[config.mk]
export PLATFORM = asap7
export DESIGN_NAME = frame_color_classifier
export DESIGN_NICKNAME = d
export VERILOG_FILES = /design/src/rtl/frame_color_classifier.sv
export SDC_FILE = /design/constraint.sdc
export NUM_CORES = 1
export LEC_CHECK = 0
export BUFFER_PORTS_ARGS = -buffer_cell BUFx4_ASAP7_75t_R
export CORE_MARGIN = 2.5
export CORE_UTILIZATION = 39
export CORNER = BC
export DETAILED_ROUTE_END_ITERATION = 8
export GPL_ROUTABILITY_DRIVEN = 0
export GPL_TIMING_DRIVEN = 1
export PLACE_DENSITY_LB_ADDON = 0.05
export SLEW_MARGIN = 25
export SYNTH_ARGS = -nofsm -noshare
export SYNTH_HDL_FRONTEND = slang
export SYNTH_SLANG_ARGS = --single-unit
[constraint.sdc]
# times in ps, capacitances in fF
create_clock -name CLK -period 320 [get_ports CLK]
set_input_delay 64 -clock CLK [delete_from_list [all_inputs] [get_ports CLK]]
set_output_delay 64 -clock CLK [all_outputs]
set_load 0.5 [all_outputs]
[src/rtl/frame_color_classifier.sv]
`default_nettype none
// ============================================================================
// Module      : frame_color_classifier
// Description : Counts red- and blue-dominant RGB332 pixels in the camera
//               window of the VGA read stream and classifies each frame at
//               the VSYNC falling edge. Optional macro FRAME_VOTE_EN adds a
//               multi-frame vote before RESULT is allowed to change.
// Revision    : 1.0 - initial release
// ============================================================================
module frame_color_classifier #(
    parameter int          SCREEN_WIDTH  = 176,
    parameter int          SCREEN_HEIGHT = 144,
    parameter logic [2:0]  RED_MIN       = 3'd5,
    parameter logic [1:0]  BLUE_MIN      = 2'd2,
    parameter logic [2:0]  G_MAX         = 3'd2,
    parameter logic [14:0] RED_THRESH    = 15'd2000,
`ifdef FRAME_VOTE_EN
    parameter int          VOTE_FRAMES   = 3,
`endif
    parameter logic [14:0] BLUE_THRESH   = 15'd2000
) (
    input  logic        CLK,
    input  logic        RESET,
    input  logic [7:0]  PIXEL_IN,
    input  logic [9:0]  VGA_PIXEL_X,
    input  logic [9:0]  VGA_PIXEL_Y,
    input  logic        VGA_VSYNC_NEG,
    output logic [1:0]  RESULT,
    output logic        RESULT_VALID,
    output logic [14:0] RED_COUNT,
    output logic [14:0] BLUE_COUNT,
    output logic        FRAME_DONE
);

    localparam logic [1:0]  c_WAIT_FRAME = 2'd0;
    localparam logic [1:0]  c_ACCUM      = 2'd1;
    localparam logic [1:0]  c_DECIDE     = 2'd2;

    localparam logic [1:0]  c_RES_NONE   = 2'b00;
    localparam logic [1:0]  c_RES_RED    = 2'b01;
    localparam logic [1:0]  c_RES_BLUE   = 2'b10;

    localparam logic [9:0]  c_WIDTH      = 10'(SCREEN_WIDTH);
    localparam logic [9:0]  c_HEIGHT     = 10'(SCREEN_HEIGHT);
    localparam logic [14:0] c_ACC_MAX    = 15'h7FFF;

    logic [1:0]  r_state;
    logic [1:0]  w_state_next;
    logic [9:0]  r_x;
    logic [9:0]  r_y;
    logic        r_vsync;
    logic        w_vsync_fall;
    logic        w_in_window;
    logic        w_is_red;
    logic        w_is_blue;
    logic [14:0] r_red_acc;
    logic [14:0] r_blue_acc;
    logic [14:0] w_red_next;
    logic [14:0] w_blue_next;
    logic [14:0] r_red_snap;
    logic [14:0] r_blue_snap;
    logic [1:0]  w_decision;

    // The frame buffer answers one cycle after the address, so the scan
    // position is delayed once to line up with PIXEL_IN.
    always_ff @(posedge CLK) begin
        if (RESET) begin
            r_x     <= '0;
            r_y     <= '0;
            r_vsync <= 1'b0;
        end else begin
            r_x     <= VGA_PIXEL_X;
            r_y     <= VGA_PIXEL_Y;
            r_vsync <= VGA_VSYNC_NEG;
        end
    end

    always_comb begin
        w_vsync_fall = r_vsync & ~VGA_VSYNC_NEG;
        w_in_window  = (r_x < c_WIDTH) && (r_y < c_HEIGHT);
        w_is_red     = w_in_window
                       && (PIXEL_IN[7:5] >= RED_MIN)
                       && (PIXEL_IN[4:2] <= G_MAX)
                       && (PIXEL_IN[1:0] == 2'd0);
        w_is_blue    = w_in_window
                       && (PIXEL_IN[1:0] >= BLUE_MIN)
                       && (PIXEL_IN[4:2] <= G_MAX)
                       && (PIXEL_IN[7:5] <= 3'd2);
        w_red_next   = (w_is_red && (r_red_acc != c_ACC_MAX))
                       ? r_red_acc + 15'd1 : r_red_acc;
        w_blue_next  = (w_is_blue && (r_blue_acc != c_ACC_MAX))
                       ? r_blue_acc + 15'd1 : r_blue_acc;
    end

    always_ff @(posedge CLK) begin
        if (RESET) begin
            r_state <= c_WAIT_FRAME;
        end else begin
            r_state <= w_state_next;
        end
    end

    always_comb begin
        w_state_next = r_state;
        case (r_state)
            c_WAIT_FRAME: if (w_vsync_fall) w_state_next = c_ACCUM;
            c_ACCUM:      if (w_vsync_fall) w_state_next = c_DECIDE;
            c_DECIDE:     w_state_next = c_ACCUM;
            default:      w_state_next = c_WAIT_FRAME;
        endcase
    end

    // The snapshot takes the incremented value so a pixel landing on the
    // edge cycle still belongs to the frame that is ending.
    always_ff @(posedge CLK) begin
        if (RESET) begin
            r_red_acc   <= '0;
            r_blue_acc  <= '0;
            r_red_snap  <= '0;
            r_blue_snap <= '0;
        end else if (r_state == c_ACCUM) begin
            r_red_acc  <= w_red_next;
            r_blue_acc <= w_blue_next;
            if (w_vsync_fall) begin
                r_red_snap  <= w_red_next;
                r_blue_snap <= w_blue_next;
            end
        end else begin
            r_red_acc  <= '0;
            r_blue_acc <= '0;
        end
    end

    always_comb begin
        w_decision = c_RES_NONE;
        if ((r_red_snap >= RED_THRESH) && (r_red_snap > r_blue_snap)) begin
            w_decision = c_RES_RED;
        end else if ((r_blue_snap >= BLUE_THRESH) && (r_blue_snap > r_red_snap)) begin
            w_decision = c_RES_BLUE;
        end
    end

`ifdef FRAME_VOTE_EN
    localparam int c_VOTE_W = $clog2(VOTE_FRAMES + 1);

    logic [c_VOTE_W-1:0] r_vote_cnt;
    logic [c_VOTE_W-1:0] w_vote_cnt_next;
    logic [1:0]          r_vote_cand;
    logic                w_vote_hold;
    logic                w_vote_commit;

    // A decision matching the published result cancels any pending vote;
    // before the first commit every decision is a candidate.
    always_comb begin
        w_vote_hold     = RESULT_VALID && (w_decision == RESULT);
        w_vote_cnt_next = ((r_vote_cnt != '0) && (w_decision == r_vote_cand))
                          ? r_vote_cnt + c_VOTE_W'(1) : c_VOTE_W'(1);
        w_vote_commit   = !w_vote_hold && (w_vote_cnt_next == c_VOTE_W'(VOTE_FRAMES));
    end

    always_ff @(posedge CLK) begin
        if (RESET) begin
            r_vote_cnt  <= '0;
            r_vote_cand <= c_RES_NONE;
        end else if (r_state == c_DECIDE) begin
            if (w_vote_hold || w_vote_commit) begin
                r_vote_cnt <= '0;
            end else begin
                r_vote_cnt  <= w_vote_cnt_next;
                r_vote_cand <= w_decision;
            end
        end
    end
`endif

    always_ff @(posedge CLK) begin
        if (RESET) begin
            RESULT       <= c_RES_NONE;
            RESULT_VALID <= 1'b0;
            RED_COUNT    <= '0;
            BLUE_COUNT   <= '0;
            FRAME_DONE   <= 1'b0;
        end else begin
            FRAME_DONE <= 1'b0;
            if (r_state == c_DECIDE) begin
                FRAME_DONE <= 1'b1;
                RED_COUNT  <= r_red_snap;
                BLUE_COUNT <= r_blue_snap;
`ifdef FRAME_VOTE_EN
                if (w_vote_commit) begin
                    RESULT       <= w_decision;
                    RESULT_VALID <= 1'b1;
                end
`else
                RESULT       <= w_decision;
                RESULT_VALID <= 1'b1;
`endif
            end
        end
    end

endmodule
`default_nettype wire

[asap7_excerpts/config.mk]
# From asap7/config.mk (excerpt)
# A value set with ?= is a default, which the design's own settings replace.
export DONT_USE_CELLS          = *x1p*_ASAP7* *xp*_ASAP7*
export DONT_USE_CELLS          += SDF* ICG*
export IO_PLACER_H             ?= M4
export IO_PLACER_V             ?= M5
export MIN_ROUTING_LAYER       ?= M2
export MIN_CLK_ROUTING_LAYER   ?= M4
export MAX_ROUTING_LAYER       ?= M7
[asap7_excerpts/tech.lef]
# From asap7/lef/asap7_tech_1x_201209.lef (excerpt)
LAYER M1
  TYPE ROUTING ;
  DIRECTION VERTICAL ;
  PITCH 0.036 ;
  WIDTH 0.018 ;
END M1
LAYER M2
  TYPE ROUTING ;
  DIRECTION HORIZONTAL ;
  WIDTH 0.018 ;
  PITCH 0.045 0.036 ;
END M2
LAYER M3
  TYPE ROUTING ;
  DIRECTION VERTICAL ;
  PITCH 0.036 ;
  WIDTH 0.018 ;
END M3
LAYER M4
  TYPE ROUTING ;
  DIRECTION HORIZONTAL ;
  PITCH 0.048 ;
  WIDTH 0.024 ;
END M4
LAYER M5
  TYPE ROUTING ;
  DIRECTION VERTICAL ;
  PITCH 0.048 ;
  WIDTH 0.024 ;
END M5
LAYER M6
  TYPE ROUTING ;
  DIRECTION HORIZONTAL ;
  PITCH 0.064 ;
  WIDTH 0.032 ;
END M6
LAYER M7
  TYPE ROUTING ;
  DIRECTION VERTICAL ;
  PITCH 0.064 ;
  WIDTH 0.032 ;
  TYPE ROUTING ;
  DIRECTION VERTICAL ;
END M7
# From asap7/lef/asap7sc7p5t_28_R_1x_220121a.lef (excerpt)
SITE asap7sc7p5t
  CLASS CORE ;
  SIZE 0.054 BY 0.270 ;
END asap7sc7p5t
[asap7_excerpts/setRC.tcl]
# From asap7/setRC.tcl (excerpt)
# kohm/um and fF/um, for estimates until the routed wires are extracted.
set_layer_rc -layer M2 -resistance 4.62311E-02 -capacitance 1.84542E-01
set_layer_rc -layer M3 -resistance 3.63251E-02 -capacitance 1.53955E-01
set_layer_rc -layer M4 -resistance 2.03083E-02 -capacitance 1.89434E-01
set_layer_rc -layer M5 -resistance 1.93005E-02 -capacitance 1.71593E-01
set_layer_rc -layer M6 -resistance 1.18619E-02 -capacitance 1.76146E-01
set_layer_rc -layer M7 -resistance 1.25311E-02 -capacitance 1.47030E-01
set_wire_rc -signal -resistance 3.23151E-02 -capacitance 1.73323E-01
set_wire_rc -clock -resistance 5.13971E-02 -capacitance 1.44549E-01
[asap7_excerpts/cells.lib]
/* An excerpt, not the whole library; the values are those that the flow read. It holds, for a
   selection of cell families, the type with the most total area after synthesis of the first run.
   Some cells of the worst setup path after layout of the first run are included. Delay tables are
   given for some arcs of that path. Where several tables fit an arc's edges, the slowest sets its
   delay; tables that set no delay on this path are left out. All files have the units and
   conditions of the first. Other cells, attributes and tables are omitted. */
/* asap7/lib/NLDM/asap7sc7p5t_AO_RVT_FF_nldm_211120.lib.gz */
library (asap7sc7p5t_AO_RVT_FF_nldm_211120) {
  delay_model : table_lookup;
  capacitive_load_unit (1,ff);
  leakage_power_unit : "1pW";
  time_unit : "1ps";
  voltage_unit : "1V";
  nom_temperature : 0;
  nom_voltage : 0.77;
  operating_conditions (PVT_0P77V_0C) {
    process : 1;
    temperature : 0;
    voltage : 0.77;
  }
  lu_table_template (delay_template_7x7_x1) {
    variable_1 : input_net_transition;
    variable_2 : total_output_net_capacitance;
  }
  cell (AO21x1_ASAP7_75t_R) {
    area : 0.08748;
    leakage_power () {
      value : 82.0151;
    }
    pin (Y) {
      direction : output;
      function : "(A1 * A2) + (B)";
    }
    pin (A1) {
      direction : input;
      capacitance : 0.620008;
      rise_capacitance : 0.620008;
      fall_capacitance : 0.611597;
    }
    pin (A2) {
      direction : input;
      capacitance : 0.634173;
      rise_capacitance : 0.634173;
      fall_capacitance : 0.634001;
    }
    pin (B) {
      direction : input;
      capacitance : 0.634463;
      rise_capacitance : 0.626818;
      fall_capacitance : 0.634463;
    }
  }
  cell (AO32x1_ASAP7_75t_R) {
    area : 0.11664;
    pin (Y) {
      direction : output;
      function : "(A1 * A2 * A3) + (B1 * B2)";
      timing () {
        related_pin : "A3";
        timing_sense : positive_unate;
        timing_type : combinational;
        when : "(A1 * A2 * !B1 * !B2)";
        cell_rise (delay_template_7x7_x1) {
          index_1 ("5, 10, 20, 40, 80, 160, 320");
          index_2 ("0.72, 1.44, 2.88, 5.76, 11.52, 23.04, 46.08");
          values ( \
            "17.1115, 19.6371, 23.9981, 31.9314, 47.1716, 77.3837, 137.681", \
            "17.8374, 20.3667, 24.7343, 32.6612, 47.9035, 78.1212, 138.417", \
            "19.0738, 21.6001, 25.9769, 33.916, 49.162, 79.3698, 139.671", \
            "21.0065, 23.5416, 27.8975, 35.9112, 51.1908, 81.3894, 141.691", \
            "23.6356, 26.2717, 30.75, 38.8492, 54.1952, 84.4634, 144.801", \
            "26.8305, 29.6236, 34.2443, 42.4191, 57.7988, 88.0641, 148.605", \
            "29.3787, 32.4554, 37.455, 45.8913, 61.4804, 91.9159, 152.335" \
          );
        }
      }
    }
    pin (A1) {
      direction : input;
      capacitance : 0.555933;
      rise_capacitance : 0.551033;
      fall_capacitance : 0.555933;
    }
    pin (A2) {
      direction : input;
      capacitance : 0.469737;
      rise_capacitance : 0.469737;
      fall_capacitance : 0.466388;
    }
    pin (A3) {
      direction : input;
      capacitance : 0.517448;
      rise_capacitance : 0.517448;
      fall_capacitance : 0.513832;
    }
    pin (B1) {
      direction : input;
      capacitance : 0.485909;
      rise_capacitance : 0.485159;
      fall_capacitance : 0.485909;
    }
    pin (B2) {
      direction : input;
      capacitance : 0.443089;
      rise_capacitance : 0.443089;
      fall_capacitance : 0.437955;
    }
  }
}
/* asap7/lib/NLDM/asap7sc7p5t_INVBUF_RVT_FF_nldm_220122.lib.gz */
library (asap7sc7p5t_INVBUF_RVT_FF_nldm_211120) {
  cell (INVx1_ASAP7_75t_R) {
    area : 0.04374;
    leakage_power () {
      value : 32.6162;
    }
    pin (Y) {
      direction : output;
      function : "!A";
    }
    pin (A) {
      direction : input;
      capacitance : 0.683716;
      rise_capacitance : 0.683678;
      fall_capacitance : 0.683716;
    }
  }
}
/* asap7/lib/NLDM/asap7sc7p5t_OA_RVT_FF_nldm_211120.lib.gz */
library (asap7sc7p5t_OA_RVT_FF_nldm_211120) {
  cell (OA211x2_ASAP7_75t_R) {
    area : 0.11664;
    leakage_power () {
      value : 109.87;
    }
    pin (Y) {
      direction : output;
      function : "(A1 * B * C) + (A2 * B * C)";
    }
    pin (A1) {
      direction : input;
      capacitance : 0.541166;
      rise_capacitance : 0.536639;
      fall_capacitance : 0.541166;
    }
    pin (A2) {
      direction : input;
      capacitance : 0.570419;
      rise_capacitance : 0.570067;
      fall_capacitance : 0.570419;
    }
    pin (B) {
      direction : input;
      capacitance : 0.437017;
      rise_capacitance : 0.437017;
      fall_capacitance : 0.430291;
    }
    pin (C) {
      direction : input;
      capacitance : 0.447261;
      rise_capacitance : 0.447261;
      fall_capacitance : 0.439142;
    }
  }
}
/* asap7/lib/NLDM/asap7sc7p5t_SIMPLE_RVT_FF_nldm_211120.lib.gz */
library (asap7sc7p5t_SIMPLE_RVT_FF_nldm_250407) {
  lu_table_template (delay_template_7x7) {
    variable_1 : input_net_transition;
    variable_2 : total_output_net_capacitance;
  }
  cell (AND2x2_ASAP7_75t_R) {
    area : 0.08748;
    cell_leakage_power : 91.3895;
    leakage_power () {
      value : 91.3895;
    }
    pin (Y) {
      direction : output;
      function : "(A * B)";
    }
    pin (A) {
      direction : input;
      capacitance : 0.565527;
      rise_capacitance : 0.565527;
      fall_capacitance : 0.554236;
    }
    pin (B) {
      direction : input;
      capacitance : 0.577011;
      rise_capacitance : 0.576139;
      fall_capacitance : 0.577011;
    }
  }
  cell (OR4x1_ASAP7_75t_R) {
    area : 0.10206;
    pin (Y) {
      direction : output;
      function : "(A) + (B) + (C) + (D)";
      timing () {
        related_pin : "D";
        timing_sense : positive_unate;
        timing_type : combinational;
        cell_rise (delay_template_7x7) {
          index_1 ("5, 10, 20, 40, 80, 160, 320");
          index_2 ("0.72, 1.44, 2.88, 5.76, 11.52, 23.04, 46.08");
          values ( \
            "11.205, 13.3716, 17.3711, 25.0677, 40.2471, 70.4625, 130.813", \
            "12.7624, 14.9229, 18.9127, 26.6215, 41.805, 72.0276, 132.378", \
            "15.2743, 17.4383, 21.4374, 29.1471, 44.3369, 74.5589, 134.913", \
            "18.5826, 20.7559, 24.7606, 32.5148, 47.7255, 77.966, 138.32", \
            "22.7014, 24.9318, 28.9348, 36.6287, 51.8867, 82.1973, 142.557", \
            "27.4306, 29.745, 33.8387, 41.4989, 56.7072, 87.0319, 147.457", \
            "31.9577, 34.7059, 39.0258, 46.7442, 61.9742, 92.276, 152.754" \
          );
        }
      }
    }
    pin (A) {
      direction : input;
      capacitance : 0.65693;
      rise_capacitance : 0.65693;
      fall_capacitance : 0.65538;
    }
    pin (B) {
      direction : input;
      capacitance : 0.613645;
      rise_capacitance : 0.602144;
      fall_capacitance : 0.613645;
    }
    pin (C) {
      direction : input;
      capacitance : 0.612334;
      rise_capacitance : 0.599666;
      fall_capacitance : 0.612334;
    }
    pin (D) {
      direction : input;
      capacitance : 0.630443;
      rise_capacitance : 0.61667;
      fall_capacitance : 0.630443;
    }
  }
}
/* asap7/lib/NLDM/asap7sc7p5t_SEQ_RVT_FF_nldm_220123.lib */
library (asap7sc7p5t_SEQ_RVT_FF_nldm_220123) {
  lu_table_template (delay_template_7x7) {
    variable_1 : input_net_transition;
    variable_2 : total_output_net_capacitance;
  }
  cell (DFFHQNx1_ASAP7_75t_R) {
    area : 0.2916;
    leakage_power () {
      value : 150.698;
    }
    pin (QN) {
      direction : output;
      function : "IQN";
      timing () {
        related_pin : "CLK";
        timing_sense : non_unate;
        timing_type : rising_edge;
        cell_fall (delay_template_7x7) {
          index_1 ("5, 10, 20, 40, 80, 160, 320");
          index_2 ("0.72, 1.44, 2.88, 5.76, 11.52, 23.04, 46.08");
          values ( \
            "32.221, 35.789, 41.5655, 50.4255, 65.2031, 92.4605, 145.878", \
            "33.746, 37.3171, 43.095, 51.954, 66.7169, 93.9906, 147.409", \
            "36.461, 40.0331, 45.8049, 54.6668, 69.46, 96.7046, 150.123", \
            "40.3932, 43.9543, 49.7248, 58.5865, 73.3693, 100.627, 154.045", \
            "45.564, 49.1282, 54.8955, 63.7651, 78.5317, 105.809, 159.231", \
            "52.3004, 55.8437, 61.6145, 70.4879, 85.2735, 112.537, 165.966", \
            "60.604, 64.1543, 69.9242, 78.7897, 93.5819, 120.861, 174.31" \
          );
        }
      }
    }
    pin (CLK) {
      direction : input;
      capacitance : 0.52201;
      rise_capacitance : 0.517449;
      fall_capacitance : 0.52201;
    }
    pin (D) {
      direction : input;
      capacitance : 0.62135;
      rise_capacitance : 0.62135;
      fall_capacitance : 0.619256;
    }
    ff (IQN,IQNN) {
      clocked_on : "CLK";
      next_state : "!D";
    }
  }
}
Cells and area after synthesis of the first run, for the excerpt's cell types --
Cells by type:
- DFFHQNx1 | number 109, total area 31.784 um2
- OA211x2 | number 34, total area 3.966 um2
- AND2x2 | number 41, total area 3.587 um2
- INVx1 | number 74, total area 3.237 um2
- AO21x1 | number 34, total area 2.974 um2
- AO32x1 | number 22, total area 2.566 um2
- OR4x1 | number 11, total area 1.123 um2
- types not in the excerpt (33) | number 194, total area 22.264 um2
- total | number 519, total area 71.500 um2

Cell delays on the worst setup path of the routed design of the first run --
Extracted parasitics: loads include the wires, and delays are computed at the effective capacitance, not at the whole load.
Start of the path: path type flip-flop to flip-flop, launch clock arrival 50.7 ps
Arc by arc:
- DFFHQNx1 | arc CLK -> QN, edges rise -> fall, input wire delay 0.0 ps, input slew 23.6 ps, output load 3.86 fF, arc delay 49.4 ps
- OR3x1 | arc A -> Y, edges fall -> fall, input wire delay 0.2 ps, input slew 30.5 ps, output load 6.89 fF, arc delay 40.7 ps
- OR4x1 | arc A -> Y, edges fall -> fall, input wire delay 1.7 ps, input slew 41.1 ps, output load 1.34 fF, arc delay 33.0 ps
- NAND3x1 | arc C -> Y, edges fall -> rise, input wire delay 0.1 ps, input slew 13.8 ps, output load 10.92 fF, arc delay 40.7 ps
- OR4x1 | arc D -> Y, edges rise -> rise, input wire delay 1.3 ps, input slew 77.2 ps, output load 3.96 fF, arc delay 31.4 ps
- XOR2x2 | arc B -> Y, edges rise -> rise, input wire delay 0.4 ps, input slew 27.3 ps, output load 1.65 fF, arc delay 30.3 ps
- AO32x1 | arc A3 -> Y, edges rise -> rise, input wire delay 0.1 ps, input slew 9.8 ps, output load 0.72 fF, arc delay 17.8 ps
End of the path: arrival 297.8 ps, data required time 362.7 ps, path slack 65.0 ps

==> results.cfg, run 1 <==
[outcome]
status = complete, no violations

[critical_path]
cp-start-kind = flop
critPathRequiredTime_ps = 363
crit_family = simple AND/OR/NAND/NOR gates
r2r_end = r_blue_snap[8]
reg2reg_from = r_blue_acc[0]
reg2reg_depth = 6
path_cells = OR3x1 > OR4x1 > NAND3x1 > OR4x1 > XOR2x2 > AO32x1
path_max_fanout = 12
crit_path_end_kind = flop
slowest_stage = DFFHQNx1
crit_type = reg2reg
cp_common_cell = OR4x1
r2r_slack_ps = 65
critPathBufInv = 0
cp.arrival_ps = 298
cp_slowest_stage_delay_ps = 49

[die]
die_w_um = 18.5
io_pins = 65
start_util = 0.400
rows = 49
die_area_sq_um = 344
die_y_um = 18.5
core_sq_um = 179

[routing]
m3_wirelength_um = 681
wl_m2_um = 666
post-route-drc-count = 0
drt-total-wl_um = 1530
dr_wl_m4_um = 140
ant_nets = 0
dr.pass1.iters = 4
vias = 4660
avgRoutedWirePerCell_um = 2.29
drt_iter0_drc = 147
detail_route.vias_per_cell = 6.97
top_layer_used = M5

[hold_path]
worstHoldEndpoint = r_red_snap[8]
min_from = RESET
hold_class = in2reg
whs_path_depth = 2

[clocking]
cts_tree = built
clk_path_buf_depth = 2
clock-root-buffer = BUFx4
clk_latency_ps = 51
cts_resized = 0
post-cts-setup-buffers = 0
htreeDepth = 3
cts_sinks = 109
cts_buffers = 9
clk_pin_slew_worst_paths_ps = 25
cts-hold-fix-buffers = 0

[timing]
fmax_mhz = 3920
worstMarginPinSlew_ps = 99.9
relSlewSlack = 0.688
drv_slew = 0
fin_tns_setup_ps = 0
postLayoutSetupSlackWorst_ps = 65.0
rsz0062_at_grt = no
finalSetupViolCount = 0
final_hold_viol_count = 0
fin_crit_ps = 255
finClkSkew_ps = 3.92
holdWs_ps = 26.1
post-route-period-util = 0.797

[placed_design]
io_buffers = 56
dpl_cell_area_sq_um = 78.5
pre_cts_slack_ps = 56.4
place_hpwl_um = 1170

[yosys]
avgSynthCellArea_sq_um = 0.138
synth_top_area_share = 0.445
synthCells = 519
yosysWarnings = 1
synth_area_sq_um = 71.5
ys_types = 40
seq_area_frac_synth = 0.445
synth_top_area_cell = DFFHQNx1
ys_ff_latch = 109
synthTopCellsByArea = DFFHQNx1, OA211x2, AND2x2, INVx1, AO21x1
syn-num-nets = 550

[pwr]
comb_power_share = 0.054
vdd_drop_max_mv = 3.07
p_seq_frac = 0.586
p_leak_nw = 54.4
p_int_uw = 664
p_per_area_nw_per_um2 = 10900
sw_frac_of_total = 0.247
switching_power_uw = 218
clockPowerShare = 0.360
finalPower_uw = 881

[final_layout]
diodes = 0
final_cell_mix = DFFHQNx1, INVx1, BUFx4, AND2x2
drive_gt1_frac = 0.373
area_delta_synth_final_pct = 13.2
final_area_sq_um = 80.9
finish.net_count = 597
final_common_cell = DFFHQNx1
nFillCells = 853

[global_route]
grt_max_degree = 37
grt_pass1_wl_um = 2360
grt_usage = 0.0538
first_global_vias = 4327
grt-ovfl-total = 0

[run]
maxCapViolCount = 0
[worst reg2reg max path, stage delays in order, from the launching register on]
cell,delay (ps)
DFFHQNx1,49
OR3x1,41
OR4x1,35
NAND3x1,41
OR4x1,33
XOR2x2,31
AO32x1,18
[sequential cells by signal (all words and copies together) (netlist names)]
name	cells
BLUE_COUNT	15
FRAME_DONE	1
RED_COUNT	15
RESULT	2
RESULT_VALID	1
r_blue_acc	15
r_blue_snap	15
r_red_acc	15
r_red_snap	15
r_state	2
r_vsync	1
r_x	6
r_y	6
[routing by layer]
layer | vias to the layer above | global-route usage
M6 | 0 | 0
M5 | 0 | 0.0167
M3 | 196 | 0.0985
M1 | 1893 | -
M2 | 2541 | 0.124
M4 | 30 | 0.0239
M7 | - | 0
[power by group through the flow]
stage               clock network [mW]  logic, mW  registers, mW
CTS                              0.323     0.0483          0.517
detailed placement                   0     0.0482          0.537
floorplan                            0     0.0336          0.537
global route                     0.338     0.0502          0.517
global placement                     0     0.0481          0.537
finish                           0.317     0.0477          0.517
[worst max-delay path by stage]
stage	from	endpoint	slack, ps	cells after the start
finish	r_blue_acc[0]	r_blue_snap[8]	65	6
global route	r_blue_acc[0]	r_blue_snap[8]	56	6
CTS	r_blue_acc[0]	r_blue_snap[8]	66	6
detailed placement	PIXEL_IN[5]	r_red_snap[5]	56	7
global placement	PIXEL_IN[5]	r_red_snap[5]	57	7
floorplan	PIXEL_IN[5]	r_red_snap[5]	88	7
[per-stage QoR]
step | util | cells
3_5_place_dp | 0.440 | 653
2_1_floorplan | - | 519
5_1_grt | 0.453 | 669
3_3_place_gp | 0.440 | 653
6_report | 0.453 | 669
4_1_cts | 0.453 | 669
[synthesized netlist by cell type]
| library cell | n |
|---|---|
| OR3x2 | 1 |
| NAND2x1 | 16 |
| XOR2x1 | 2 |
| XNOR2x2 | 7 |
| OA21x2 | 11 |
| XNOR2x1 | 1 |
| AOI21x1 | 4 |
| OR2x4 | 1 |
| DFFHQNx1 | 109 |
| OA222x2 | 1 |
| OR2x2 | 7 |
| BUFx3 | 1 |
| XOR2x2 | 16 |
| INVx1 | 74 |
| AO221x1 | 3 |
| AND2x2 | 41 |
| OA211x2 | 34 |
| OR5x1 | 4 |
| AOI221x1 | 1 |
| NOR3x1 | 8 |
| MAJx2 | 3 |
| BUFx6f | 3 |
| AO21x1 | 34 |
| OA31x2 | 4 |
| AO32x1 | 22 |
| AO31x2 | 1 |
| OAI21x1 | 10 |
| NAND3x1 | 2 |
| NOR2x1 | 7 |
| AND3x1 | 14 |
| AND5x1 | 2 |
| AOI22x1 | 3 |
| AND5x2 | 1 |
| BUFx2 | 25 |
| AO22x1 | 4 |
| AND4x1 | 8 |
| OR4x2 | 4 |
| OR3x1 | 18 |
| OR4x1 | 11 |
| OAI22x1 | 1 |
[layout make-up]
cell class                      count  area (sq um)  area share
Multi-Input combinational cell    307          34.1       0.422
Sequential cell                   109          31.8       0.393
Timing Repair Buffer               65          6.50      0.0804
Inverter                           74          3.24      0.0400
Tap cell                           98          2.86      0.0353
Clock buffer                       10          1.36      0.0168
Clock inverter                      6          1.04      0.0128
[cells by family (layout without fill, tap and decap cells)]
group                      count (synthesis)  count (layout)  share of synthesized area
and+or+nand+nor                          145             145                      0.199
xor gates and xnor gates                  26              26                     0.0589
adders and majority gates                  3               3                    0.00551
DFF                                      109             109                      0.445
AOI/OAI and AO/OA                        133             133                      0.214
buffers and inverters                    103             155                     0.0781
Note: power is estimated with default switching activity, not from simulation.
==> run 2, diff against run 1 <==
Clock period 320 ps to 220 ps, I/O delays scaled along.
==> run 2 against run 1 <==
Net effect:
- combinational power up 51%
- non-clock buffer count up 42
- fmax up 19%
- critical path depth unchanged
- clock skew up 1.3 ps
- highest routed layer unchanged
==> results.cfg, run 2 (same netlist as run 1, synthesis figures left out) <==
[outcome]
status = complete, no violations

[global_route]
grt_pass1_wl_um = 2450
grt-ovfl-total = 0
first_global_vias = 4550
grt_usage = 0.0559
grt_max_degree = 46

[placed_design]
pre_cts_slack_ps = -6.86
place_hpwl_um = 1220
dp.cells = 692
dpl_cell_area_sq_um = 82.2
io_buffers = 56

[final_layout]
final_cell_mix = DFFHQNx1, INVx1, BUFx4, BUFx3, AND2x2
finish.net_count = 640
diodes = 0
nFillCells = 922
final_area_sq_um = 84.9
final_common_cell = DFFHQNx1
drive_gt1_frac = 0.419
final_util = 0.475
area_delta_synth_final_pct = 18.7
layout.cells.non_filler = 712

[clocking]
htreeDepth = 3
clock-root-buffer = BUFx4
cts_buffers = 9
cts_tree = built
clk_latency_ps = 52
clk_pin_slew_worst_paths_ps = 27
cts_sinks = 109
clk_path_buf_depth = 2

[timing]
post-route-period-util = 0.971
postLayoutSetupSlackWorst_ps = 6.31
fin_crit_ps = 214
worstMarginPinSlew_ps = 78.4
finClkSkew_ps = 5.19
drv_slew = 0
finalSetupViolCount = 0
relSlewSlack = 0.755
fmax_mhz = 4680
final_hold_viol_count = 0
fin_tns_setup_ps = 0

[critical_path]
r2r_slack_ps = 6
crit_path_end_kind = flop
reg2reg_from = r_blue_acc[11]
critPathRequiredTime_ps = 265
cp-start-kind = flop
path_max_fanout = 5
critPathLaunch = r_blue_acc[11]
reg2reg_depth = 6
cp.arrival_ps = 259
r2r_end = r_blue_snap[12]
crit_type = reg2reg

[die]
die_area_sq_um = 344
start_util = 0.400
die_w_um = 18.5
die_y_um = 18.5
io_pins = 65
rows = 49
core_sq_um = 179

[routing]
vias = 4875
post-route-drc-count = 0
drt_iter0_drc = 111
ant_nets = 0
dr.pass1.iters = 3
detail_route.vias_per_cell = 6.85
drt-total-wl_um = 1580
avgRoutedWirePerCell_um = 2.22

[pwr]
p_leak_nw = 61.5
p_per_area_nw_per_um2 = 15400
vdd_drop_max_mv = 4.35
sw_frac_of_total = 0.256
p_int_uw = 973
switching_power_uw = 335
comb_power_share = 0.055
clockPowerShare = 0.371
p_seq_frac = 0.574

[run]
maxCapViolCount = 0

[hold_path]
hold_class = in2reg
min_from = RESET
whs_path_depth = 2
worstHoldEndpoint = r_red_snap[8]
[run 2: worst max-delay path: stages (launching register included)]
cell	delay (ps)
DFFHQNx1	49
OR5x1	34
OR4x1	36
NAND3x1	22
OR4x2	21
XOR2x2	26
AO32x1	18
[run 2: worst max path at each step]
| stage | endpoint | slack, ps | cells past startpoint |
|---|---|---|---|
| 2_1_floorplan | r_blue_snap[13] | 0.7 | 7 |
| 3_3_place_gp | r_blue_snap[13] | -7 | 6 |
| 3_5_place_dp | r_blue_snap[13] | -7 | 6 |
| 4_1_cts | r_blue_snap[12] | 0.9 | 6 |
| 5_1_grt | r_blue_snap[2] | -0.3 | 6 |
| 6_report | r_blue_snap[12] | 6 | 6 |
[run 2: layout make-up]
type                    count  area (sq um)  share of cell area
multi-input cells         308          34.4               0.406
flip-flops and latches    109          31.8               0.375
repair buffers            107          10.5               0.123
inverters                  74          3.24              0.0381
well taps                  98          2.86              0.0337
clock buffers              10          1.36              0.0160
clock inverters             6         0.729             0.00859
[run 2: layer usage]
layer  track usage  up-vias  part of all wire  wire (um)
M3           0.104      177              0.46        720
M7               0        -                 0          0
M6               0        0                 0          0
M2           0.130     2688              0.44        693
M5          0.0146        0             0.022         35
M4          0.0236       29             0.083        131
M1               -     1981                 -          -
[run 2: repair_timing]
item / in CTS / in global routing
pin swaps: 5 / 6
setup buffers: 0 / 3
hold buffers: 0 / 0
resized for setup: 1 / 0
gates cloned: 1 / 0
setup endpoints to repair: 8 / 14
[run 2: through the flow]
stage	total power [mW]	hold slack, ps
after detailed placement	0.854	47.0
after global routing	1.34	2.38
after CTS	1.31	4.38
after floorplan	0.830	43.8
after global placement	0.853	46.4
final	1.31	4.74
[run 2: power by group through the flow]
stage / sequential [mW] / clock (mW) / combinational (mW)
6_report: 0.752 / 0.485 / 0.0720
5_1_grt: 0.752 / 0.512 / 0.0757
4_1_cts: 0.751 / 0.490 / 0.0730
3_5_place_dp: 0.782 / 0 / 0.0719
3_3_place_gp: 0.782 / 0 / 0.0718
2_1_floorplan: 0.781 / 0 / 0.0489
==> run 3, diff against run 2 <==
Settings changed: CELL_PAD_IN_SITES_DETAIL_PLACEMENT set to 1, CELL_PAD_IN_SITES_GLOBAL_PLACEMENT set to 1.
==> run 3 against run 2 <==
Net effect:
- sequential power about the same
- largest power group unchanged
- sequential cell count unchanged
- non-clock buffer count unchanged
- highest routed layer unchanged
- fmax decreased by 0.34%
- first-iteration DRC count decreased by 31%
- routed wire length increased by 5.5%
==> results.cfg, run 3 (same netlist as run 1, synthesis figures left out) <==
[timing]
worstMarginPinSlew_ps = 64.7
finClkSkew_ps = 4.58
relSlewSlack = 0.798
holdWs_ps = 5.37
drv_slew = 0
post-route-period-util = 0.975
fin_crit_ps = 214
final_hold_viol_count = 0
rsz0062_at_grt = yes
finalSetupViolCount = 0
fmax_mhz = 4660

[routing]
ant_nets = 0
detail_route.vias_per_cell = 6.95
dr.pass1.iters = 4
post-route-drc-count = 0
avgRoutedWirePerCell_um = 2.34
drt-total-wl_um = 1670
vias = 4949
drt_iter0_drc = 77

[critical_path]
crit_type = reg2reg
path_cells = OR5x1 > OR4x1 > NAND3x2 > OR4x1 > XOR2x2 > AO32x1
cp_common_cell = OR4x1
critPathRequiredTime_ps = 263
cp_slowest_stage_delay_ps = 44
reg2reg_from = r_blue_acc[13]
critPathLaunch = r_blue_acc[13]
crit_path_end_kind = flop
slowest_stage = DFFHQNx1
critPathBufInv = 0
path_max_fanout = 5
crit_family = simple AND/OR/NAND/NOR gates
cp-start-kind = flop
cp.arrival_ps = 258

[pwr]
p_seq_frac = 0.529
vdd_drop_max_mv = 4.26
p_int_mw = 1.11
p_per_area_nw_per_um2 = 16600
sw_frac_of_total = 0.222
switching_power_uw = 316
p_leak_nw = 61.9
comb_power_share = 0.051
clockPowerShare = 0.420

[clocking]
cts_tree = built
clock-root-buffer = BUFx4
cts-hold-fix-buffers = 0
clk_pin_slew_worst_paths_ps = 25
cts_sinks = 109
clk_latency_ps = 52
cts_buffers = 9
clk_path_buf_depth = 2
htreeDepth = 3

[final_layout]
multi_input_area_sq_um = 34.4
final_cell_mix = DFFHQNx1, INVx1, BUFx4, BUFx3, AND2x2
final_common_cell = DFFHQNx1
final_area_sq_um = 85.4
finish.net_count = 640
final_util = 0.478
drive_gt1_frac = 0.419
layout.cells.non_filler = 712
area_delta_synth_final_pct = 19.5
regArea_sq_um = 31.8
diodes = 0
nFillCells = 1144

[placed_design]
place_hpwl_um = 1300
io_buffers = 56
dp.cells = 690
dpl_cell_area_sq_um = 81.9

[run]
maxCapViolCount = 0

[hold_path]
min_from = RESET
hold_class = in2reg

[global_route]
grt_pass1_wl_um = 2600
grt_usage = 0.0590
grt_use_m4 = 0.0260
grt_max_degree = 34
busiest_layer = M2
grt-ovfl-total = 0
m2_usage = 0.134
m3_usage = 0.114
first_global_vias = 4773

[die]
die_w_um = 18.5
rows = 49
start_util = 0.400
io_pins = 65
die_area_sq_um = 344
core_sq_um = 179
die_y_um = 18.5

[outcome]
status = complete, no violations
run 3: changes by cell type in the layout (fill, tap and decap cells not counted), moves of 2 or more:
cell / before / now
INVx8: 2 / 0
BUFx24: 1 / 3
BUFx6f: 5 / 3
BUFx3: 46 / 48
run 3: power groups by stage:
stage               combinational [mW]  clock, mW  sequential, mW
floorplan                       0.0489          0           0.781
global placement                0.0723          0           0.782
detailed placement              0.0729          0           0.782
CTS                             0.0735      0.602           0.752
global route                    0.0768      0.624           0.752
finish                          0.0731      0.597           0.752
run 3: per-layer routing:
layer	up-vias	routed length, um
M7	-	0
M6	0	0
M5	0	30
M4	29	131
M3	165	778
M2	2774	728
M1	1981	-
run 3: timing repair:
action,in CTS,in global routing
gates cloned,0,1
gates resized for setup,1,0
setup buffers,1,4
pin swaps,0,8
endpoints found under the setup margin,8,12
run 3: final timing paths:
check	end	slack (ps)	depth (start not counted)
worst max-delay path	r_blue_snap[8]	6	6
worst min-delay path	r_red_snap[8]	5	2
worst max register to register	r_blue_snap[8]	6	6
worst min register to register	RESULT[0]	47	2
run 3: layout make-up:
| cell class | count | share of cell area |
|---|---|---|
| tap | 98 | 0.0335 |
| clock inverter | 3 | 0.00341 |
| multi-input combinational | 308 | 0.403 |
| clock buffer | 13 | 0.0288 |
| timing repair buffer | 107 | 0.121 |
| inverter | 74 | 0.0379 |
| sequential | 109 | 0.372 |
run 3: through the flow:
stage          power (mW)  setup WS, ps  setup TNS (ps)
5_1_grt              1.45        -0.611          -0.611
6_report             1.42          5.59               0
3_3_place_gp        0.854         -9.60           -35.3
2_1_floorplan       0.830         0.658               0
4_1_cts              1.43         0.212               0
3_5_place_dp        0.855         -10.1           -38.7
